## src/rtl/button_conditioner_pkg.sv

```systemverilog
// ---------------------------------------------------------------------------
// btn_pkg
// Shared definitions for the button_conditioner block and its per-line
// channel: the line state encoding, default parameter values and small
// constant helpers used to size counters.
// Optional feature macro: BTN_AUTOREPEAT_EN (HOLD/REPEAT states are only
// reachable when it is defined).
// ---------------------------------------------------------------------------
package btn_pkg;

  typedef enum logic [1:0] {
    RELEASED = 2'd0,
    PRESSED  = 2'd1,
    HOLD     = 2'd2,
    REPEAT   = 2'd3
  } btn_state_t;

  localparam int DEF_TICK_DIV  = 5000;
  localparam int DEF_HIST      = 8;
  localparam int DEF_REP_DELAY = 250;
  localparam int DEF_REP_RATE  = 60;

  // Number of bits needed to hold the values 0..value-1 (at least 1).
  function automatic int clog2(input int value);
    int result;
    result = 1;
    for (int i = 1; i < 32; i++) begin
      if ((1 << i) < value) result = i + 1;
    end
    return result;
  endfunction

  function automatic int max2(input int a, input int b);
    return (a > b) ? a : b;
  endfunction

endpackage

```

## src/rtl/button_conditioner_if.sv

```systemverilog
// ---------------------------------------------------------------------------
// button_conditioner_if
// Bundles the board-facing raw inputs and the conditioned outputs of the
// button_conditioner.
//   btn_raw     raw active-high board lines
//   btn_level   debounced level per line
//   btn_press   one-cycle press pulse per line (also auto-repeat pulses)
//   btn_release one-cycle release pulse per line
//   tick        shared debounce sample strobe
// Modports: master = the side that drives btn_raw and consumes the results,
//           slave  = the conditioner itself.
// ---------------------------------------------------------------------------
interface button_conditioner_if #(
  parameter int N_BTN = 8
);
  logic [N_BTN-1:0] btn_raw;
  logic [N_BTN-1:0] btn_level;
  logic [N_BTN-1:0] btn_press;
  logic [N_BTN-1:0] btn_release;
  logic             tick;

  modport master (
    output btn_raw,
    input  btn_level,
    input  btn_press,
    input  btn_release,
    input  tick
  );

  modport slave (
    input  btn_raw,
    output btn_level,
    output btn_press,
    output btn_release,
    output tick
  );
endinterface

```

## src/rtl/button_conditioner_channel.sv

```systemverilog
// ---------------------------------------------------------------------------
// btn_channel
// One conditioned input line: 2-FF synchroniser, sample history shifted on
// each tick, RELEASED/PRESSED state machine and (with BTN_AUTOREPEAT_EN)
// the HOLD/REPEAT auto-repeat counter.
// Ports:
//   clk, rst     system clock, asynchronous active-high reset
//   tick         shared sample strobe from the top-level prescaler
//   btn_raw      raw asynchronous line
//   btn_level    registered debounced level
//   btn_press    registered one-cycle press / repeat pulse
//   btn_release  registered one-cycle release pulse
// Optional feature macro: BTN_AUTOREPEAT_EN.
// ---------------------------------------------------------------------------
module btn_channel
  import btn_pkg::*;
#(
  parameter int HIST      = DEF_HIST,
  parameter int REP_DELAY = DEF_REP_DELAY,
  parameter int REP_RATE  = DEF_REP_RATE
) (
  input  logic clk,
  input  logic rst,
  input  logic tick,
  input  logic btn_raw,
  output logic btn_level,
  output logic btn_press,
  output logic btn_release
);

  logic sync_meta;
  logic btn_s;

  // Only the HIST-1 most recent samples are kept; together with the
  // current synchronised value they form the full HIST-sample window.
  logic [HIST-2:0] hist;
  logic [HIST-1:0] nxt;
  logic            all_ones;
  logic            all_zeros;

  btn_state_t state, state_n;
  logic       level_n, press_n, release_n;

  assign nxt       = {hist, btn_s};
  assign all_ones  = &nxt;
  assign all_zeros = ~|nxt;

`ifdef BTN_AUTOREPEAT_EN
  localparam int REP_W = clog2(max2(REP_DELAY, REP_RATE) + 1);

  logic [REP_W-1:0] rep_cnt, rep_cnt_n, rep_cnt_inc;

  assign rep_cnt_inc = rep_cnt + 1'b1;
`endif

  // Next-state logic. A full window of equal samples on a tick is the only
  // thing that moves the line between released and pressed; release is
  // checked before any repeat so both can never pulse together.
  always_comb begin
    state_n   = state;
    level_n   = btn_level;
    press_n   = 1'b0;
    release_n = 1'b0;
`ifdef BTN_AUTOREPEAT_EN
    rep_cnt_n = rep_cnt;
`endif
    case (state)
      RELEASED: begin
        if (tick && all_ones) begin
          state_n = PRESSED;
          level_n = 1'b1;
          press_n = 1'b1;
        end
      end
      default: begin
        if (tick && all_zeros) begin
          state_n   = RELEASED;
          level_n   = 1'b0;
          release_n = 1'b1;
`ifdef BTN_AUTOREPEAT_EN
          rep_cnt_n = '0;
`endif
        end
`ifdef BTN_AUTOREPEAT_EN
        else begin
          case (state)
            PRESSED: begin
              // The cycle after acceptance is never a tick, so moving to
              // HOLD here loses no tick from the delay count.
              state_n   = HOLD;
              rep_cnt_n = '0;
            end
            HOLD: begin
              if (tick) begin
                if (rep_cnt_inc == REP_W'(REP_DELAY)) begin
                  state_n   = REPEAT;
                  press_n   = 1'b1;
                  rep_cnt_n = '0;
                end else begin
                  rep_cnt_n = rep_cnt_inc;
                end
              end
            end
            REPEAT: begin
              if (tick) begin
                if (rep_cnt_inc == REP_W'(REP_RATE)) begin
                  press_n   = 1'b1;
                  rep_cnt_n = '0;
                end else begin
                  rep_cnt_n = rep_cnt_inc;
                end
              end
            end
            default: begin
              state_n = state;
            end
          endcase
        end
`endif
      end
    endcase
  end

  // Synchroniser, sample history, state and registered outputs. Reset
  // clears everything silently, so a reset while pressed gives no release.
  always_ff @(posedge clk or posedge rst) begin
    if (rst) begin
      sync_meta   <= 1'b0;
      btn_s       <= 1'b0;
      hist        <= '0;
      state       <= RELEASED;
      btn_level   <= 1'b0;
      btn_press   <= 1'b0;
      btn_release <= 1'b0;
`ifdef BTN_AUTOREPEAT_EN
      rep_cnt     <= '0;
`endif
    end else begin
      sync_meta   <= btn_raw;
      btn_s       <= sync_meta;
      if (tick) hist <= nxt[HIST-2:0];
      state       <= state_n;
      btn_level   <= level_n;
      btn_press   <= press_n;
      btn_release <= release_n;
`ifdef BTN_AUTOREPEAT_EN
      rep_cnt     <= rep_cnt_n;
`endif
    end
  end

endmodule

```

## src/rtl/button_conditioner.sv

```systemverilog
// ---------------------------------------------------------------------------
// button_conditioner
// Front-end input stage: synchronises and debounces N_BTN raw board lines
// on a shared sample strobe, producing a clean level plus one-cycle press
// and release pulses per line.
// Ports:
//   clk  system clock
//   rst  asynchronous active-high reset
//   bus  button_conditioner_if.slave (btn_raw in; btn_level, btn_press,
//        btn_release, tick out)
// Optional feature macro: BTN_AUTOREPEAT_EN enables hold-to-repeat, with
// the first repeat after REP_DELAY ticks and then one every REP_RATE ticks.
// ---------------------------------------------------------------------------
module button_conditioner
  import btn_pkg::*;
#(
  parameter int N_BTN     = 8,
  parameter int TICK_DIV  = DEF_TICK_DIV,
  parameter int HIST      = DEF_HIST,
  parameter int REP_DELAY = DEF_REP_DELAY,
  parameter int REP_RATE  = DEF_REP_RATE
) (
  input  logic                 clk,
  input  logic                 rst,
  button_conditioner_if.slave  bus
);

  localparam int CNT_W = clog2(TICK_DIV);
  localparam logic [CNT_W-1:0] CNT_LAST = CNT_W'(TICK_DIV - 1);

  logic [CNT_W-1:0] cnt;
  logic             tick;
  logic [N_BTN-1:0] level_w, press_w, release_w;

  // The strobe is a plain compare on the prescaler, so it is high during
  // the last clock of every TICK_DIV-clock period.
  assign tick = (cnt == CNT_LAST);

  // Prescaler shared by all lines.
  always_ff @(posedge clk or posedge rst) begin
    if (rst) begin
      cnt <= '0;
    end else if (tick) begin
      cnt <= '0;
    end else begin
      cnt <= cnt + 1'b1;
    end
  end

  for (genvar g = 0; g < N_BTN; g++) begin : g_ch
    btn_channel #(
      .HIST      (HIST),
      .REP_DELAY (REP_DELAY),
      .REP_RATE  (REP_RATE)
    ) u_channel (
      .clk         (clk),
      .rst         (rst),
      .tick        (tick),
      .btn_raw     (bus.btn_raw[g]),
      .btn_level   (level_w[g]),
      .btn_press   (press_w[g]),
      .btn_release (release_w[g])
    );
  end

  assign bus.tick        = tick;
  assign bus.btn_level   = level_w;
  assign bus.btn_press   = press_w;
  assign bus.btn_release = release_w;

endmodule

```

## src/flat_wrapper.sv

```systemverilog
// flat-port wrapper written by rule: the top's interface ports become plain ports
module button_conditioner_flat import btn_pkg::*;
#(
  parameter int N_BTN     = 8,
  parameter int TICK_DIV  = DEF_TICK_DIV,
  parameter int HIST      = DEF_HIST,
  parameter int REP_DELAY = DEF_REP_DELAY,
  parameter int REP_RATE  = DEF_REP_RATE
)
  (clk, rst, bus_btn_raw, bus_btn_level, bus_btn_press, bus_btn_release, bus_tick);
  button_conditioner_if #(.N_BTN(N_BTN)) bus_i ();
  input  logic clk;
  input  logic rst;
  input wire logic [$bits(bus_i.btn_raw)-1:0] bus_btn_raw;
  output wire logic [$bits(bus_i.btn_level)-1:0] bus_btn_level;
  output wire logic [$bits(bus_i.btn_press)-1:0] bus_btn_press;
  output wire logic [$bits(bus_i.btn_release)-1:0] bus_btn_release;
  output wire logic [$bits(bus_i.tick)-1:0] bus_tick;
  assign bus_i.btn_raw = bus_btn_raw;
  assign bus_btn_level = bus_i.btn_level;
  assign bus_btn_press = bus_i.btn_press;
  assign bus_btn_release = bus_i.btn_release;
  assign bus_tick = bus_i.tick;
  button_conditioner #(.N_BTN(N_BTN), .TICK_DIV(TICK_DIV), .HIST(HIST), .REP_DELAY(REP_DELAY), .REP_RATE(REP_RATE)) u_core (.clk(clk), .rst(rst), .bus(bus_i));
endmodule
```

## config.mk

```make
export PLATFORM = asap7
export DESIGN_NAME = button_conditioner_flat
export DESIGN_NICKNAME = d
export VERILOG_FILES = /design/src/rtl/button_conditioner_pkg.sv /design/src/rtl/button_conditioner_if.sv /design/src/rtl/button_conditioner_channel.sv /design/src/rtl/button_conditioner.sv /design/src/flat_wrapper.sv
export SDC_FILE = /design/constraint.sdc
export NUM_CORES = 1
export LEC_CHECK = 0
export BUFFER_PORTS_ARGS = -buffer_cell BUFx2_ASAP7_75t_R
export CORE_MARGIN = 0.5
export CORE_UTILIZATION = 31
export CORNER = TC
export CTS_CLUSTER_SIZE = 12
export DETAILED_ROUTE_END_ITERATION = 10
export SYNTH_ARGS = -nofsm -noshare
export SYNTH_HDL_FRONTEND = slang
export SYNTH_HIERARCHICAL = 1
export SYNTH_MINIMUM_KEEP_SIZE = 0
export SYNTH_SLANG_ARGS = --single-unit
```

## constraint.sdc

```tcl
# times in ps, capacitances in fF
create_clock -name clk -period 400 [get_ports clk]
set_input_delay 100 -clock clk [delete_from_list [all_inputs] [get_ports clk]]
set_output_delay 100 -clock clk [all_outputs]
set_load 5 [all_outputs]
```

# [Yosys cells after proc, flatten, opt, wreduce, memory -nomap -nowiden]
# Cells that the tools add are included.
[word_totals] ram_bits=0 latchBits=0 memories=0 mem_bits_ro=0 input_bits=10 ff_bits=144 wordCells=212
[op_classes] order_cmp=0 div_mod_pow=0 n_reduce_logical=64 n_addsub=1 n_mul=0 bitwise_logic=0 mux=81 n_shift=0 eq_ne=9
[ops] cell="$reduce_and A8 Y1" n=8
[ops] cell="$reduce_or A8 Y1" n=8
[ops] cell="$mux W1" n=56
[ops] cell="$mux W2" n=24
[ops] cell="$add A32 B1 Y32 const B" n=1
[ops] cell="$eq A32 B13 Y1 const B" n=1
[ops] cell="$mux W32" n=1
[ops] cell="$logic_and A1 B1 Y1" n=16
[ops] cell="$logic_not A2 Y1" n=8
[ops] cell="$ne A2 B2 Y1 const B" n=8
[ops] cell="$reduce_and A2 Y1" n=8
[ops] cell="$reduce_bool A2 Y1" n=8
[ops] cell="$logic_not A1 Y1" n=8

# [Longest topological paths before layout]
[depth] ltp_word=5 mapped_depth=9 depth_no_buf=7

# [Cells and area by module]
# The synthesis kept the hierarchy.
[by_module_without_submodules] module="btn_channel" cells_each=45 instances=8 area_each_um2=7.246
[by_module_without_submodules] module="button_conditioner" cells_each=140 instances=1 area_each_um2=23.970

# [Worst setup path after synthesis]
# No wires, ideal clock.
[synth_path] path_type="register to register" startpoint="register u_core.cnt[0]" endpoint="register u_core.g_ch[0].u_channel.state[0]" path_stages_with_launch=9 t_required_ps=375.7 period_less_slack_ps=389.1 setup_slack_ps=10.9 arrival_ps=364.9 setup_ps=24.3 cell_sequence="DFFASRHQNx1 > OR3x1 > OR5x1 > OR3x1 > NOR2x1 > BUFx2 > INVx3 > OR4x1 > AOI21x1"
[synth_between] elab_chain_cells=4
[synth_lines] element="start: declaration" line_no="button_conditioner.sv:31" source="logic [CNT_W-1:0] cnt;"
[synth_lines] element="start signal: assignment" line_no="button_conditioner.sv:46" source="cnt <= cnt + 1'b1;"
[synth_lines] element="$eq A32 B13 Y1 *" line_no="button_conditioner.sv:37" source="assign tick = (cnt == CNT_LAST);"
[synth_lines] element="net bus_tick" line_no="flat_wrapper.sv:18" source="output wire logic [$bits(bus_i.tick)-1:0] bus_tick;"
[synth_lines] element="$logic_and A1 B1 Y1 (on tied branches)" line_no="button_conditioner_channel.sv:69, button_conditioner_channel.sv:76"
[synth_lines] element="$ne A2 B2 Y1 (no line) / $reduce_bool A2 Y1 (equally long branches)"
[synth_lines] element="$reduce_and A2 Y1 (no line) *"
[synth_lines] element="end signal: assignment" line_no="button_conditioner_channel.sv:142" source="state <= state_n;"
[synth_lines] element="end: declaration" line_no="button_conditioner_channel.sv:41" source="btn_state_t state, state_n;"
# The timed path passes the listed nets; every way through them passes the cells marked *.
# A chain may end at the register's enable or synchronous reset.

# [Worst setup path after layout]
[layout_path] startpoint="register u_core.cnt[8]" endpoint="output bus_tick"
[layout_between] elab_chain_cells=1
[layout_lines] element="$eq A32 B13 Y1" line_no="button_conditioner.sv:37"
[layout_lines] element="end: declaration" line_no="flat_wrapper.sv:18"
# Every way passes these cells.

==> flow_metrics.py <==
metrics = {
    "run_status": {
        "status": "complete, no violations",
    },
    "route": {
        "ant_nets": 0,
        "routed-wl-m3_um": 638,
        "wire_per_inst_um": 1.552,
        "route.m4.wl_um": 81,
        "drtIter0Drc": 109,
        "drc_errors": 0,
        "drt-total-wl_um": 1263,
        "vias": 4998,
        "wl_m2_um": 519,
        "first_pass_iters": 2,
        "viasPerCell": 6.140,
    },
    "power_and_ir_drop": {
        "p_int_mw": 0.4765,
        "p_comb_share_pct": 3.2,
        "netSwitchingFraction_pct": 25.33,
        "power_density_nw_per_um2": 6403,
        "irDropWorstVdd_uv": 3321,
        "switchingPower_mw": 0.1617,
        "seqPwrFrac_pct": 34.9,
        "p_leak_nw": 76.00,
        "clockPowerShare_pct": 61.9,
    },
    "yosys": {
        "synth-main-ff-cell": "DFFASRHQNx1",
        "ys_types": 27,
        "yosysWarnings": 41,
        "synth_comb_area_leader": "simple AND/OR/NAND/NOR gates",
        "syn_avg_cell_area_um2": 0.1639,
        "synth_cells": 500,
        "synthArstFlopShare_pct": 100.0,
        "ys_ff_latch": 128,
        "synth_xor_area_share_pct": 3.523,
        "seq_area_frac_synth_pct": 59.22,
        "synth_compound_area_share_pct": 10.64,
        "synth_fa_ha_area_share_pct": 0,
        "yosys.area_share.simple_pct": 20.28,
        "synth_area_um2": 81.94,
    },
    "cts": {
        "cts.clk_slew.worst_paths_ps": 14,
        "cts_hold_buf": 0,
        "clk_path_buf_depth": 2,
        "cts_buffers": 17,
        "cts_sinks": 128,
        "htree_levels": 4,
        "root_buffer": "BUFx4",
        "clock_latency_ps": 82,
        "cts_tree": "built",
    },
    "floorplanning": {
        "die_h_um": 17.26,
        "io_pins": 35,
        "rows": 60,
        "initial_core_util_pct": 31.22,
        "die-area_um2": 297.8,
        "coreArea_um2": 262.4,
        "dieWidth_um": 17.26,
    },
    "grt": {
        "overflow": 0,
        "grt_max_degree": 25,
        "grt_first_pass_wirelength_um": 2135,
        "track_usage_pct": 5.394,
        "first_global_vias": 4628,
    },
    "place": {
        "hpwl_um": 894.5,
        "placed_cells_incl_taps": 774,
        "gp_congestion": 0.5217,
        "dp_slack_ps": 32.55,
        "numPortBuffers": 34,
        "placed_area_um2": 93.55,
    },
    "timing": {
        "max_freq_mhz": 2506,
        "slew_viol_final": 0,
        "worstMarginPinSlew_ps": 118.6,
        "finalSetupViolations": 0,
        "finalCritPeriodShare_pct": 99.77,
        "slew_headroom_pct": 62.93,
        "timing.final.ws_setup_ps": 0.9213,
        "rsz0062_at_grt": "yes",
        "whs_ps": 18.76,
        "clock_skew_ps": 4.970,
        "hold_viol": 0,
        "period_needed_ps": 399.1,
    },
    "setup_path": {
        "crit_type": "reg -> out",
        "start_kind": "flip-flop",
        "cp_data_arrival_time_ps": 299,
        "crit_path_end_kind": "output port",
        "cp_data_required_time_ps": 300,
        "reg2reg_depth": 10,
        "cp_max_fo": 2,
    },
    "min_path": {
        "min_path_type": "in -> reg",
        "holdPathStages": 1,
    },
    "finish": {
        "finish.utilization_pct": 37.98,
        "layout-drive-gt1-share_pct": 29.11,
        "finalNetCount": 692,
        "diodes": 0,
        "mostFrequentLayoutCells": "128 x DFFASRHQNx1, 128 x TIEHIx1, 60 x INVx1",
        "final_area_um2": 99.68,
        "instances_no_fill": 814,
        "area_growth_pct": 21.65,
    },
    "job": {
        "cap_violations": 0,
    },
}
-- what timing repair did --
item                                    4_1_cts  5_1_grt
resized for setup                             4        0
setup buffers                                 6        3
endpoints found under the hold margin         0        0
endpoints found under the setup margin        1        1
pin swaps                                     3        4
-- power by group through the flow --
| stage | registers (mW) | clock network [mW] | logic, mW |
|---|---|---|---|
| after floorplan | 0.227 | 0 | 0.0164 |
| after global placement | 0.228 | 0 | 0.0202 |
| after detailed placement | 0.228 | 0 | 0.0202 |
| after CTS | 0.223 | 0.402 | 0.0203 |
| after global routing | 0.223 | 0.413 | 0.0224 |
| final | 0.223 | 0.395 | 0.0204 |
-- sequential cells by signal, summed over array words and instances (netlist names) --
signal                             flops
u_core/g_ch.u_channel/btn_press        8
u_core/g_ch.u_channel/sync_meta        8
u_core/cnt                            32
u_core/g_ch.u_channel/btn_s            8
u_core/g_ch.u_channel/btn_release      8
u_core/g_ch.u_channel/state            8
u_core/g_ch.u_channel/hist            56
-- area by class of cell --
type                    instances  area (µm²)
multi-input cells             273       28.29
well taps                     120       3.499
inverters                      76       3.674
clock buffers                  29       5.045
fillers                      1283       162.8
repair buffers                 58       4.884
flip-flops and latches        128       48.52
tie cells                     128       5.599
clock inverters                 2      0.1750
-- routing by layer --
| metal | track usage (%) | vias to the layer above | share of wire [%] |
|---|---|---|---|
| M3 | 10.57 | 183 | 51 |
| M4 | 1.825 | 33 | 6.4 |
| M2 | 12.66 | 2885 | 41 |
| M5 | 1.535 | 0 | 1.9 |
| M7 | 0 | - | 0 |
| M6 | 0 | 0 | 0 |
| M1 | - | 1897 | - |
-- Yosys cell counts, types with 10 or more instances --
| cell type | count | area, µm² |
|---|---|---|
| OR4x1 | 32 | 3.266 |
| AND4x1 | 13 | 1.327 |
| NOR2x1 | 11 | 0.9623 |
| XOR2x2 | 14 | 2.245 |
| OR5x1 | 10 | 1.166 |
| BUFx2 | 11 | 0.8019 |
| NAND2x1 | 52 | 4.549 |
| DFFASRHQNx1 | 128 | 48.52 |
| OR3x1 | 20 | 1.750 |
| AND2x2 | 15 | 1.312 |
| OA21x2 | 52 | 5.307 |
| INVx1 | 60 | 2.624 |
| AOI21x1 | 20 | 2.333 |
-- critical path: stages, from the launching register on --
cell	delay (ps)
DFFASRHQNx1	63
OR3x1	37
OR5x1	45
OR3x1	35
NOR2x2	15
BUFx6f	22
-- path summary, 6_finish.rpt --
check                                              startpoint  slack (ps)                            endpoint
max reg2reg                                     u_core/cnt[8]          28   u_core/g_ch[4].u_channel/state[0]
max                                             u_core/cnt[8]         0.9                            bus_tick
min in group asynchronous                                 rst          55                       u_core/cnt[4]
min reg2reg                u_core/g_ch[4].u_channel/sync_meta          43      u_core/g_ch[4].u_channel/btn_s
max in group asynchronous                                 rst         253                      u_core/cnt[27]
min                                            bus_btn_raw[7]          19  u_core/g_ch[7].u_channel/sync_meta
-- cell families after synthesis --
family,count (synthesis)
other,9
AOI/OAI and AO/OA,81
DFF,128
buffers and inverters,90
xor gates and xnor gates,18
and+or+nand+nor,174
-- metrics by stage --
step	power [mW]	TNS [ps]
after CTS	0.6454	-2.367
final	0.6383	0
after global placement	0.2479	0
after detailed placement	0.2479	0
after floorplan	0.2437	0
after global routing	0.6585	-8.254
Note: power is estimated with default switching activity, not from simulation.
